**src/rtl/uart_rx_ctrl.sv**
```systemverilog
// uart_rx_ctrl: configuration shadowing, frame-activity tracking and receive
// buffering around a UART receiver.
//  - New settings are held in a shadow copy and reach the receiver only while
//    the line is idle, so a frame is never received with mixed settings.
//  - A watchdog ends a frame whose Rx_valid pulse never arrives.
//  - Received words go into a first-word-fall-through FIFO with a sticky overrun flag.
module uart_rx_ctrl #(
   parameter int         DATA_WIDTH   = 8,
   parameter int         FIFO_DEPTH   = 4,
   parameter int         GUARD_CYC    = 4,
   parameter logic [3:0] PRESCALE_RST = 4'd8
) (
   input  logic                          Clk,
   input  logic                          Rst,
   input  logic                          RX_IN,
   input  logic                          Cfg_wr,
   input  logic [3:0]                    Cfg_prescale,
   input  logic                          Cfg_parity_en,
   input  logic                          Cfg_parity_type,
   output logic [3:0]                    Prescale,
   output logic                          Parity_EN,
   output logic                          Parity_type,
   output logic                          Cfg_pending,
   input  logic [DATA_WIDTH-1:0]         Rx_data,
   input  logic                          Rx_valid,
   output logic [DATA_WIDTH-1:0]         Rd_data,
   output logic                          Rd_valid,
   input  logic                          Rd_ready,
   output logic [$clog2(FIFO_DEPTH):0]   Fifo_count,
   output logic                          Overrun,
   input  logic                          Ovr_clr,
   output logic                          Busy
);

   localparam int AW   = $clog2(FIFO_DEPTH);
   localparam int CW   = AW + 1;
   // Watchdog sized for the worst case: prescale 15, parity enabled.
   localparam int WD_W = $clog2(15 * (DATA_WIDTH + 4) + 1);
   localparam int GD_W = $clog2(GUARD_CYC + 1);
   localparam logic [WD_W-1:0] WD_ONE = 1;

   typedef enum logic [1:0] {IDLE, FRAME, GUARD} state_t;

   state_t state, state_nxt;

   logic [WD_W-1:0] wd_cnt;
   logic [WD_W-1:0] wd_frame_bits;
   logic [WD_W-1:0] wd_limit;
   logic            wd_last;
   logic [GD_W-1:0] guard_cnt;
   logic            guard_last;

   logic [3:0]      sh_prescale;
   logic            sh_parity_en;
   logic            sh_parity_type;
   logic            cfg_accept;
   logic            cfg_apply;

   logic [DATA_WIDTH-1:0] mem [FIFO_DEPTH];
   logic [AW-1:0]         wr_ptr;
   logic [AW-1:0]         rd_ptr;
   logic [CW-1:0]         count;
   logic                  full;
   logic                  push;
   logic                  pop;
   logic                  drop;

   // Frame length in clocks for the active settings; the watchdog fires on its last cycle.
   assign wd_frame_bits = WD_W'(DATA_WIDTH + 3) + WD_W'(Parity_EN);
   assign wd_limit      = WD_W'(Prescale) * wd_frame_bits;
   assign wd_last       = (wd_cnt == (wd_limit - WD_ONE));
   assign guard_last    = (guard_cnt == GD_W'(GUARD_CYC - 1));

   // Next-state logic: start edge opens a frame, word or watchdog closes it,
   // and a run of idle-high cycles returns to IDLE.
   always_comb begin
      state_nxt = state;
      case (state)
         IDLE:    if (!RX_IN) state_nxt = FRAME;
         FRAME:   if (Rx_valid || wd_last) state_nxt = GUARD;
         GUARD:   if (RX_IN && guard_last) state_nxt = IDLE;
         default: state_nxt = IDLE;
      endcase
   end

   // State register with Busy registered alongside it.
   always_ff @(posedge Clk or negedge Rst) begin
      if (!Rst) begin
         state <= IDLE;
         Busy  <= 1'b0;
      end else begin
         state <= state_nxt;
         Busy  <= (state_nxt != IDLE);
      end
   end

   // Watchdog: clocks spent in FRAME, cleared in every other state.
   always_ff @(posedge Clk or negedge Rst) begin
      if (!Rst) begin
         wd_cnt <= '0;
      end else if (state != FRAME) begin
         wd_cnt <= '0;
      end else if (!wd_last) begin
         wd_cnt <= wd_cnt + WD_ONE;
      end
   end

   // Guard counter: consecutive high cycles in GUARD; any low sample restarts it.
   always_ff @(posedge Clk or negedge Rst) begin
      if (!Rst) begin
         guard_cnt <= '0;
      end else if ((state != GUARD) || !RX_IN) begin
         guard_cnt <= '0;
      end else if (!guard_last) begin
         guard_cnt <= guard_cnt + GD_W'(1);
      end
   end

   // A fresh write takes precedence over a commit in the same cycle, so the
   // newest settings are the ones that reach the receiver.
   assign cfg_accept = Cfg_wr && (Cfg_prescale != 4'd0);
   assign cfg_apply  = (state == IDLE) && Cfg_pending && RX_IN && !cfg_accept;

   // Shadow and active configuration; active only changes at a quiet-line commit.
   always_ff @(posedge Clk or negedge Rst) begin
      if (!Rst) begin
         sh_prescale    <= PRESCALE_RST;
         sh_parity_en   <= 1'b0;
         sh_parity_type <= 1'b0;
         Prescale       <= PRESCALE_RST;
         Parity_EN      <= 1'b0;
         Parity_type    <= 1'b0;
         Cfg_pending    <= 1'b0;
      end else if (cfg_accept) begin
         sh_prescale    <= Cfg_prescale;
         sh_parity_en   <= Cfg_parity_en;
         sh_parity_type <= Cfg_parity_type;
         Cfg_pending    <= 1'b1;
      end else if (cfg_apply) begin
         Prescale       <= sh_prescale;
         Parity_EN      <= sh_parity_en;
         Parity_type    <= sh_parity_type;
         Cfg_pending    <= 1'b0;
      end
   end

   // A full FIFO still accepts a word when the head leaves in the same cycle.
   assign full     = (count == CW'(FIFO_DEPTH));
   assign Rd_valid = (count != '0);
   assign pop      = Rd_valid && Rd_ready;
   assign push     = Rx_valid && (!full || pop);
   assign drop     = Rx_valid && full && !pop;

   assign Fifo_count = count;
   assign Rd_data    = Rd_valid ? mem[rd_ptr] : '0;

   // Storage array; contents are only meaningful between rd_ptr and wr_ptr.
   always_ff @(posedge Clk) begin
      if (push) mem[wr_ptr] <= Rx_data;
   end

   // Pointers, occupancy and sticky overrun (a drop beats a clear).
   always_ff @(posedge Clk or negedge Rst) begin
      if (!Rst) begin
         wr_ptr  <= '0;
         rd_ptr  <= '0;
         count   <= '0;
         Overrun <= 1'b0;
      end else begin
         if (push) wr_ptr <= wr_ptr + AW'(1);
         if (pop)  rd_ptr <= rd_ptr + AW'(1);
         case ({push, pop})
            2'b10:   count <= count + CW'(1);
            2'b01:   count <= count - CW'(1);
            default: count <= count;
         endcase
         if (drop)         Overrun <= 1'b1;
         else if (Ovr_clr) Overrun <= 1'b0;
      end
   end

endmodule
```
**config.mk**
```make
export PLATFORM = asap7
export DESIGN_NAME = uart_rx_ctrl
export DESIGN_NICKNAME = d
export VERILOG_FILES = /design/src/rtl/uart_rx_ctrl.sv
export SDC_FILE = /design/constraint.sdc
export NUM_CORES = 1
export LEC_CHECK = 0
export BUFFER_PORTS_ARGS = -buffer_cell BUFx2_ASAP7_75t_R
export CAP_MARGIN = 25
export CORE_MARGIN = 3
export CORE_UTILIZATION = 30
export CORNER = TC
export CTS_BUF_LIST = BUFx2_ASAP7_75t_R
export DETAILED_ROUTE_END_ITERATION = 8
export SETUP_SLACK_MARGIN = 15.0
export SYNTH_ARGS = -nofsm -noshare
export SYNTH_HDL_FRONTEND = slang
export SYNTH_SLANG_ARGS = --single-unit
```
**constraint.sdc**
```tcl
# times in ps, capacitances in fF
create_clock -name Clk -period 1480 [get_ports Clk]
set_input_delay 148 -clock Clk [delete_from_list [all_inputs] [get_ports Clk]]
set_output_delay 148 -clock Clk [all_outputs]
set_load 2 [all_outputs]
```
==> results.yml, run 1 <==
placement:
  place_inst: 544
  port_buffers: 41
  place_congestion: 0.5425
  place_hpwl_um: 783.9
final_layout:
  fin_cells: 560
  fillers: 840
  areaGrowthSynthToFinish_pct: 10.94
  mostFrequentLayoutCells: "56 x OA21x2, 50 x BUFx2, 46 x NAND2x1"
  final_core_util: 0.3474
  multi_input_area_um2: 27.02
  diodes: 0
  layout.nets: 482
  seq_area_um2: 22.60
  layout_commonest_cell: "OA21x2"
  drive_gt1_frac: 0.3707
critical_path:
  r2r-start: "Parity_EN$_DFFE_PN0P_"
  required_ps: 1528
  max_stage_delay_ps: 126
  cp-start-kind: "flop"
  cpMaxStageDelayCell: "FAx1"
  criticalPathCategory: "flop to flop"
  cp.arrival_ps: 712
  crit_family: "simple AND/OR/NAND/NOR gates"
  crit_fanout: 17
  critPathCaptureType: "flop"
  rr_worst_depth: 12
  timing.critical_path.buf_inv: 1
  r2r_end: "wd_cnt[0]$_DFFE_PN0P_"
  path_cells: "AND2x2, AO21x1, FAx1, FAx1, INVx1, OR3x1, AND3x1, OA22x2, XNOR2x1, AND4x1, XNOR2x2, AND2x2"
  ff2ff_setup_slack_ps: 816
global_route:
  grt_pass1_vias: 3447
  grt_pass1_wl_mm: 1.712
  grt_max_degree: 36
  grt_overflow_total: 0
  grt_usage: 0.03476
floorplanning:
  fp.dieW_um: 19.46
  boundaryPins: 42
  start_util: 0.3132
  std_cell_rows: 48
  die_area_um2: 378.7
  core_area_um2: 173.6
  die_height_um: 19.46
clock_tree:
  cts_hold_buf: 0
  cts_buffers: 9
  clk_latency_ps: 67
  cts-root-buf: "BUFx2"
  cts_num_sinks: 67
  cts_buffer_depth: 2
  cts.repair.resized: 0
  cts_tree: "built"
  htreeDepth: 3
  cts.reportedPaths.clkPinSlew_ps: 36
  cts_setup_buffers: 0
timing:
  finalSetupViolCount: 0
  slew_violations: 0
  tns_ps: 0
  hold_viol: 0
  skew_ps: 7.201
  slew_headroom: 0.4711
  period_minus_slack_ps: 664.0
  post-route-period-util: 0.4486
  tightest_slew_ps: 169.2
  rsz0062_at_grt: "false"
  timing.hold.ws_ps: 54.39
  fmax_mhz: 1506
pwr:
  p_sw_frac: 0.3977
  p_sw_mw: 0.1238
  irDropWorstVdd_mv: 0.9340
  p_int_mw: 0.1874
  comb_power_share: 0.570
  powerDensity_nw_per_um2: 5161
  seq_power_share: 0.342
  clkPwrFrac: 0.089
  leakagePower_nw: 42.17
synth:
  synth_fa_ha_area_frac: 0.007511
  ys_seq_area_frac: 0.4158
  synth_compound_area_frac: 0.2591
  synth_simple_gate_area_frac: 0.1762
  syn-cell-area_um2: 54.35
  yosys_warnings: 1
  syn_inst: 396
  synthXorXnorAreaFrac: 0.05418
  synth-seq-cells: 67
  avgSynthCellArea_um2: 0.1373
  synth_comb_area_leader: "compound AO/OA/AOI/OAI gates"
  synth_cell_type_count: 37
drt:
  dr.first_iter.drc_count: 108
  top_layer_used: "M5"
  routed_wl_mm: 1.096
  routedWlPerCell_um: 1.957
  m4_length_um: 110
  drt-m2-wl_um: 419
  drt_pass1_iterations: 3
  num_vias: 3682
  viasPerCell: 6.575
  ant_nets: 0
  drc_errors: 0
  dr_wl_m3_um: 507
worst_hold_path:
  whs_path_depth: 1
  hold_start: "Overrun$_DFFE_PN0P_"
  worstHoldPathType: "flop to flop"
  hold_end: "Overrun$_DFFE_PN0P_"
job:
  cap_viol_max_count: 0
status:
  outcome: "completed"
[stage by stage]
step	setup slack [ps]	power, mW	instance area (µm²)
2_1_floorplan	939.8	0.2664	55.84
3_3_place_gp	843.6	0.2853	59.19
3_5_place_dp	831.4	0.2867	59.19
4_1_cts	818.8	0.3137	60.30
5_1_grt	793.0	0.3253	60.30
6_report	816.0	0.3112	60.30
[power by group through the flow]
stage          clock, mW  combinational [mW]  sequential (mW)
2_1_floorplan          0               0.167           0.0992
3_3_place_gp           0               0.177            0.108
3_5_place_dp           0               0.178            0.108
4_1_cts           0.0282               0.179            0.106
5_1_grt           0.0300               0.187            0.108
6_report          0.0276               0.177            0.106
[layout make-up]
type	count	share of cell area
Clock buffer	9	0.01088
Clock inverter	7	0.007495
Inverter	44	0.03603
Multi-Input combinational cell	260	0.4480
Sequential cell	67	0.3748
Tap cell	96	0.04642
Tie cell	35	0.02539
Timing Repair Buffer	42	0.05102
[per-layer routing]
layer	vias up	global-route usage
M7	-	0
M6	0	0
M5	0	0.01736
M4	43	0.01646
M3	176	0.06403
M2	2037	0.07269
M1	1426	-
[logic make-up after synthesis]
logic type / after synthesis
AOI/OAI and AO/OA: 134
and+or+nand+nor: 106
buffers and inverters: 68
DFF: 67
xor gates and xnor gates: 18
adders and majority gates: 2
other: 1
[state kept, by name, indices dropped and copies added (netlist names)]
register,flops
Cfg_pending,1
mem,32
sh_prescale,4
sh_parity_type,1
Busy,1
guard_cnt,3
Prescale,4
wd_cnt,8
Overrun,1
state,2
wr_ptr,2
Parity_EN,1
sh_parity_en,1
Parity_type,1
Fifo_count,3
rd_ptr,2
[cells in the mapped netlist, drive strengths merged]
library cell | n | share of area
OA211 | 26 | 0.056
AND3 | 15 | 0.024
AND4 | 3 | 0.0056
XNOR2 | 15 | 0.045
NAND2 | 46 | 0.074
INV | 44 | 0.040
OR2 | 2 | 0.0043
DFFHQN | 32 | 0.17
TIEHI | 1 | 0.00080
XOR2 | 3 | 0.0089
OAI21 | 10 | 0.021
OA21 | 56 | 0.11
DFFASRHQN | 35 | 0.24
OA22 | 1 | 0.0027
AO221 | 2 | 0.0054
OR4 | 4 | 0.0078
AO22 | 2 | 0.0048
OR5 | 1 | 0.0024
FA | 2 | 0.0075
AO21 | 31 | 0.050
AND2 | 7 | 0.012
AOI21 | 4 | 0.0086
NOR2 | 7 | 0.011
BUF | 24 | 0.046
OAI22 | 2 | 0.0054
AND5 | 1 | 0.0021
OR3 | 20 | 0.032
[worst register-to-register path, stage by stage, from the launching register on]
cell and delay, ps:
DFFASRHQNx1 110, AND2x2 44, AO21x1 27, FAx1 127, FAx1 61, INVx1 27
OR3x1 33, AND3x1 17, OA22x2 28, XNOR2x1 13, AND4x1 90, XNOR2x2 50
AND2x2 20
[worst max path at each step]
stage / cells past startpoint / startpoint / endpoint / slack, ps
after floorplan: 14 / Parity_EN$_DFFE_PN0P_ / wd_cnt[1]$_DFFE_PN0P_ / 940
after global placement: 12 / Parity_EN$_DFFE_PN0P_ / wd_cnt[0]$_DFFE_PN0P_ / 844
after detailed placement: 12 / Parity_EN$_DFFE_PN0P_ / wd_cnt[0]$_DFFE_PN0P_ / 831
after CTS: 12 / Parity_EN$_DFFE_PN0P_ / wd_cnt[0]$_DFFE_PN0P_ / 819
after global routing: 12 / Parity_EN$_DFFE_PN0P_ / wd_cnt[0]$_DFFE_PN0P_ / 793
final: 12 / Parity_EN$_DFFE_PN0P_ / wd_cnt[0]$_DFFE_PN0P_ / 816
No activity file was read; power rests on OpenSTA's default activity.
==> inputs of run 2 (changes only) <==
ABC_AREA = 1   (was unset)
clock period = 680 ps   (was 1480 ps; I/O delays follow)
==> run 2 against run 1 <==
Total power rose to 2.5 times the previous value; sequential power up 110%; maximum frequency up 12%; flip-flop and latch count unchanged; routed wire length up 3.1%; synthesized cell count up 12%; clock power up 110%; clock skew down 0.14 ps; cell count up 11%; critical path type unchanged; largest power group unchanged.
==> results.yml, run 2 <==
global_route:
  grt_pass1_wl_mm: 1.854
  grt_max_degree: 36
  grt_overflow_total: 0
  grt_usage: 0.03487
  grt_pass1_vias: 3858
drt:
  routedWlPerCell_um: 1.823
  drt_pass1_iterations: 4
  drc_errors: 0
  ant_nets: 0
  dr.first_iter.drc_count: 93
  viasPerCell: 6.094
  num_vias: 3778
  routed_wl_mm: 1.130
worst_hold_path:
  worstHoldPathType: "input pin to flop"
  whs_path_depth: 2
synth:
  syn_inst: 442
  yosys_warnings: 1
  yosysMostFrequentCell: "NAND2x1"
  synthTopCellsByArea: "DFFASRHQNx1 23%, DFFHQNx1 16%, NAND2x1 8.6%"
  syn-cell-area_um2: 58.71
  async_flop_share: 0.5224
  yosys-top-cells-count: "58 x NAND2x1, 53 x AO21x1, 48 x INVx1, 38 x OA21x2, 35 x DFFASRHQNx1"
  synth_cell_type_count: 34
  ys.flop_type: "DFFASRHQNx1"
  avgSynthCellArea_um2: 0.1328
  ys_seq_area_frac: 0.3849
  yosysTopAreaCell: "DFFASRHQNx1"
  yosys.area.top_type_share: 0.2260
  synth-seq-cells: 67
final_layout:
  mostFrequentLayoutCells: "58 x NAND2x1, 53 x AO21x1, 52 x BUFx2"
  diodes: 0
  fin_cells: 620
  fillers: 887
  layout.nets: 538
  top_register: "mem"
  areaGrowthSynthToFinish_pct: 12.42
  final_core_util: 0.3509
  layout_commonest_cell: "NAND2x1"
  top_regs: "mem: 32 flops, wd_cnt: 8 flops"
  drive_gt1_frac: 0.2788
  largest_reg_flops: 32
timing:
  hold_viol: 0
  rsz0062_at_grt: "false"
  slew_violations: 0
  period_minus_slack_ps: 590.7
  fmax_mhz: 1693
  tightest_slew_ps: 162.8
  tns_ps: 0
  post-route-period-util: 0.8687
  finalSetupViolCount: 0
  skew_ps: 7.061
  slew_headroom: 0.4912
critical_path:
  criticalPathCategory: "flop to flop"
  cp.arrival_ps: 633
  crit_fanout: 8
  ff2ff_setup_slack_ps: 89
  critPathCaptureType: "flop"
  cp-start-kind: "flop"
  required_ps: 722
  rr_worst_depth: 16
floorplanning:
  std_cell_rows: 50
  boundaryPins: 42
  die_height_um: 19.99
  core_area_um2: 188.1
  die_area_um2: 399.6
  start_util: 0.3122
  fp.dieW_um: 19.99
pwr:
  leakagePower_nw: 45.44
  irDropWorstVdd_mv: 2.127
  powerDensity_nw_per_um2: 11970
clock_tree:
  cts_hold_buf: 0
  clk_latency_ps: 64
  cts.reportedPaths.clkPinSlew_ps: 34
  cts-root-buf: "BUFx2"
  cts_setup_buffers: 0
  cts_num_sinks: 67
  cts.repair.resized: 0
  cts_buffers: 9
  htreeDepth: 3
  cts_buffer_depth: 2
  cts_tree: "built"
job:
  cap_viol_max_count: 0
placement:
  port_buffers: 41
  place_congestion: 0.5418
  place_hpwl_um: 882.9
  place_inst: 603
status:
  outcome: "completed"
[run 2: worst max-delay path, cell delays in order, from the launching register on]
cell and delay, ps:
DFFASRHQNx1 107, NOR2x1 32, INVx1 23, OA21x2 27, FAx1 87, FAx1 94
XNOR2x2 32, INVx1 9, AND3x1 26, NAND2x1 14, INVx1 14, OAI21x1 13
AOI21x1 19, NAND2x2 15, NOR2x2 20, NAND2x2 20, OAI21x1 15
[run 2: per-stage QoR]
| step | power [mW] | area (µm²) | hold WS, ps | worst slack (ps) |
|---|---|---|---|---|
| after global placement | 0.7363 | 64.82 | 58.13 | 98.69 |
| after global routing | 0.8287 | 66.00 | 12.58 | 52.24 |
| final | 0.7902 | 66.00 | 18.72 | 89.29 |
| after floorplan | 0.6752 | 60.20 | 41.33 | 147.5 |
| after CTS | 0.7975 | 65.93 | 1.564 | 86.59 |
| after detailed placement | 0.7401 | 64.82 | 57.53 | 92.59 |
[run 2: final timing paths]
check / startpoint / endpoint
min in group asynchronous: Rst / sh_parity_type$_DFFE_PN0P_
worst min register to register: Overrun$_DFFE_PN0P_ / Overrun$_DFFE_PN0P_
worst min-delay path: Cfg_parity_en / sh_parity_en$_DFFE_PN0P_
max in group asynchronous: Rst / Prescale[3]$_DFFE_PN1P_
worst max-delay path: Parity_EN$_DFFE_PN0P_ / wd_cnt[6]$_DFFE_PN0P_
worst max register to register: Parity_EN$_DFFE_PN0P_ / wd_cnt[6]$_DFFE_PN0P_
[run 2: cells by family (layout without fill, tap and decap cells)]
family / after synthesis / count (layout) / share of synthesized area
XOR/XNOR: 22 / 22 / 0.06059
AO/OA/AOI/OAI: 149 / 149 / 0.2607
adder cells (fa/ha/maj): 2 / 2 / 0.006953
buffers and inverters: 69 / 113 / 0.06779
other: 1 / 35 / 0.0007450
flip-flops: 67 / 67 / 0.3849
AND/OR/NAND/NOR: 132 / 132 / 0.2183
[run 2: cell type report]
| type | count | area, µm² | share of cell area |
|---|---|---|---|
| multi-input combinational | 305 | 32.09 | 0.4862 |
| sequential | 67 | 22.60 | 0.3424 |
| timing repair buffer | 43 | 3.149 | 0.04771 |
| tap | 100 | 2.916 | 0.04418 |
| inverter | 54 | 2.610 | 0.03954 |
| tie | 35 | 1.531 | 0.02319 |
| clock buffer | 10 | 0.7290 | 0.01104 |
| clock inverter | 6 | 0.3791 | 0.005743 |
[run 2: report_power, final]
| part | total [mW] | internal, mW | switching [mW] |
|---|---|---|---|
| sequential | 0.225 | 0.181 | 0.0444 |
| clock | 0.0584 | 0.0173 | 0.0411 |
| combinational | 0.507 | 0.220 | 0.286 |
[run 2: layer usage]
layer  share of wire  track usage  routed length [µm]
M7                 0            0                   0
M6                 0            0                   0
M5             0.042      0.01283                  47
M4             0.088      0.01790                  99
M3              0.50      0.07119                 566
M2              0.37      0.06753                 416
==> inputs of run 3 (changes only) <==
CORE_ASPECT_RATIO = 1.1   (was unset)
==> run 3 against run 2 <==
Worst hold slack gained 0.52 ps; first-iteration DRC count is 33% lower; sequential power about the same; core utilization decreased by 0.30 points; register-to-register slack improved by 2 ps; flip-flop and latch count stayed put; final area is 0.20% higher; clock skew down 1.3 ps; worst setup slack improved by 2.1 ps; total power is 0.51% lower; via count rose by 0.48%; critical path depth unchanged; critical path type unchanged; highest routed layer unchanged.
==> results.yml, run 3 (same netlist as run 2, synthesis figures left out) <==
status:
  outcome: "completed"
clock_tree:
  cts_hold_buf: 0
  htreeDepth: 3
  cts-root-buf: "BUFx2"
  cts.repair.resized: 0
  cts.reportedPaths.clkPinSlew_ps: 32
  cts_num_sinks: 67
  cts_setup_buffers: 0
  clk_latency_ps: 63
  cts_buffer_depth: 2
  cts_buffers: 9
  cts_tree: "built"
timing:
  tightest_slew_ps: 166.4
  fmax_mhz: 1699
  tns_ps: 0
  hold_viol: 0
  post-route-period-util: 0.8657
  setup_slack_ps: 91.35
  rsz0062_at_grt: "false"
  period_minus_slack_ps: 588.7
  finalSetupViolCount: 0
  skew_ps: 5.721
  slew_headroom: 0.4800
  slew_violations: 0
worst_hold_path:
  hold_start: "Cfg_parity_en"
  worstHoldPathType: "input pin to flop"
pwr:
  irDropWorstVdd_mv: 2.739
  powerDensity_nw_per_um2: 11890
  leakagePower_nw: 45.39
drt:
  routedWlPerCell_um: 1.792
  ant_nets: 0
  num_vias: 3796
  viasPerCell: 6.074
  dr.first_iter.drc_count: 62
  drt_pass1_iterations: 2
  routed_wl_mm: 1.120
  drc_errors: 0
placement:
  place_congestion: 0.5317
  port_buffers: 41
  place_hpwl_um: 879.3
  dp_slack_ps: 92.72
  place_inst: 609
critical_path:
  crit_fanout: 8
  ff2ff_setup_slack_ps: 91
  rr_worst_depth: 16
  criticalPathCategory: "flop to flop"
  endpoint: "wd_cnt[3]$_DFFE_PN0P_"
  r2r_end: "wd_cnt[3]$_DFFE_PN0P_"
  cp-start-kind: "flop"
  cp-startpoint: "Parity_EN$_DFFE_PN0P_"
  r2r-start: "Parity_EN$_DFFE_PN0P_"
  critPathCaptureType: "flop"
  cp.arrival_ps: 631
  required_ps: 722
final_layout:
  top_regs: "mem: 32 flops, wd_cnt: 8 flops"
  largest_reg_flops: 32
  layout.nets: 538
  diodes: 0
  top_register: "mem"
  mostFrequentLayoutCells: "58 x NAND2x1, 55 x BUFx2, 53 x AO21x1"
  fin_cells: 625
  areaGrowthSynthToFinish_pct: 12.64
  layout_commonest_cell: "NAND2x1"
  drive_gt1_frac: 0.2813
global_route:
  grt_max_degree: 36
  grt_pass1_vias: 3685
  grt_overflow_total: 0
  grt_usage: 0.03507
  grt_pass1_wl_mm: 1.812
floorplanning:
  std_cell_rows: 53
  start_util: 0.3089
  boundaryPins: 42
  fp.dieW_um: 19.34
  die_area_um2: 399.8
  core_area_um2: 190.1
  die_height_um: 20.67
job:
  cap_viol_max_count: 0
run 3: final cells by class:
type                       instances  area (µm²)
sequential                        67       22.60
clock buffer                      13      0.9477
fill                             935       124.0
tap                              106       3.091
multi-input combinational        305       32.09
clock inverter                     2      0.1166
inverter                          54       2.610
timing repair buffer              43       3.149
tie                               35       1.531
run 3: worst min path at each step:
stage / endpoint / slack [ps] / cells past startpoint
2_1_floorplan: Prescale[3]$_DFFE_PN1P_ / 41 / 0
3_3_place_gp: Overrun$_DFFE_PN0P_ / 59 / 1
3_5_place_dp: Overrun$_DFFE_PN0P_ / 58 / 1
4_1_cts: Overrun$_DFFE_PN0P_ / 4 / 2
5_1_grt: sh_parity_en$_DFFE_PN0P_ / 11 / 2
6_report: sh_parity_en$_DFFE_PN0P_ / 19 / 2
run 3: per-stage QoR:
stage	area [µm²]	total power, mW	hold slack [ps]	util
6_report	66.13	0.7862	19.24	0.3479
5_1_grt	66.13	0.8271	10.72	0.3479
3_3_place_gp	65.00	0.7353	58.52	0.3419
2_1_floorplan	60.20	0.6752	41.33	-
4_1_cts	66.06	0.7960	4.491	0.3475
3_5_place_dp	65.00	0.7387	58.21	0.3419
run 3: per-layer routing:
| metal | vias to the layer above | wire length (µm) | GRT usage |
|---|---|---|---|
| M1 | 1531 | - | - |
| M6 | 0 | 0 | 0 |
| M2 | 2087 | 418 | 0.07138 |
| M4 | 44 | 97 | 0.01652 |
| M7 | - | 0 | 0 |
| M5 | 0 | 68 | 0.01675 |
| M3 | 134 | 535 | 0.06722 |
run 3: power by group:
group	leakage (nW)	internal (mW)	switching, mW	total, mW
logic	31.4	0.220	0.284	0.504
clock network	0.989	0.0197	0.0382	0.0579
registers	13.0	0.181	0.0436	0.224
total	45.4	0.421	0.366	0.786
run 3: worst max-delay path: stages, from the launching register on:
cell and delay [ps]:
DFFASRHQNx1 107, NOR2x1 32, INVx1 22, OA21x2 27, FAx1 86, FAx1 97
XNOR2x2 32, INVx1 8, AND3x1 26, NAND2x1 13, INVx1 13, OAI21x1 13
AOI21x1 18, NAND2x2 15, NOR2x2 20, NAND2x2 20, OAI21x1 15
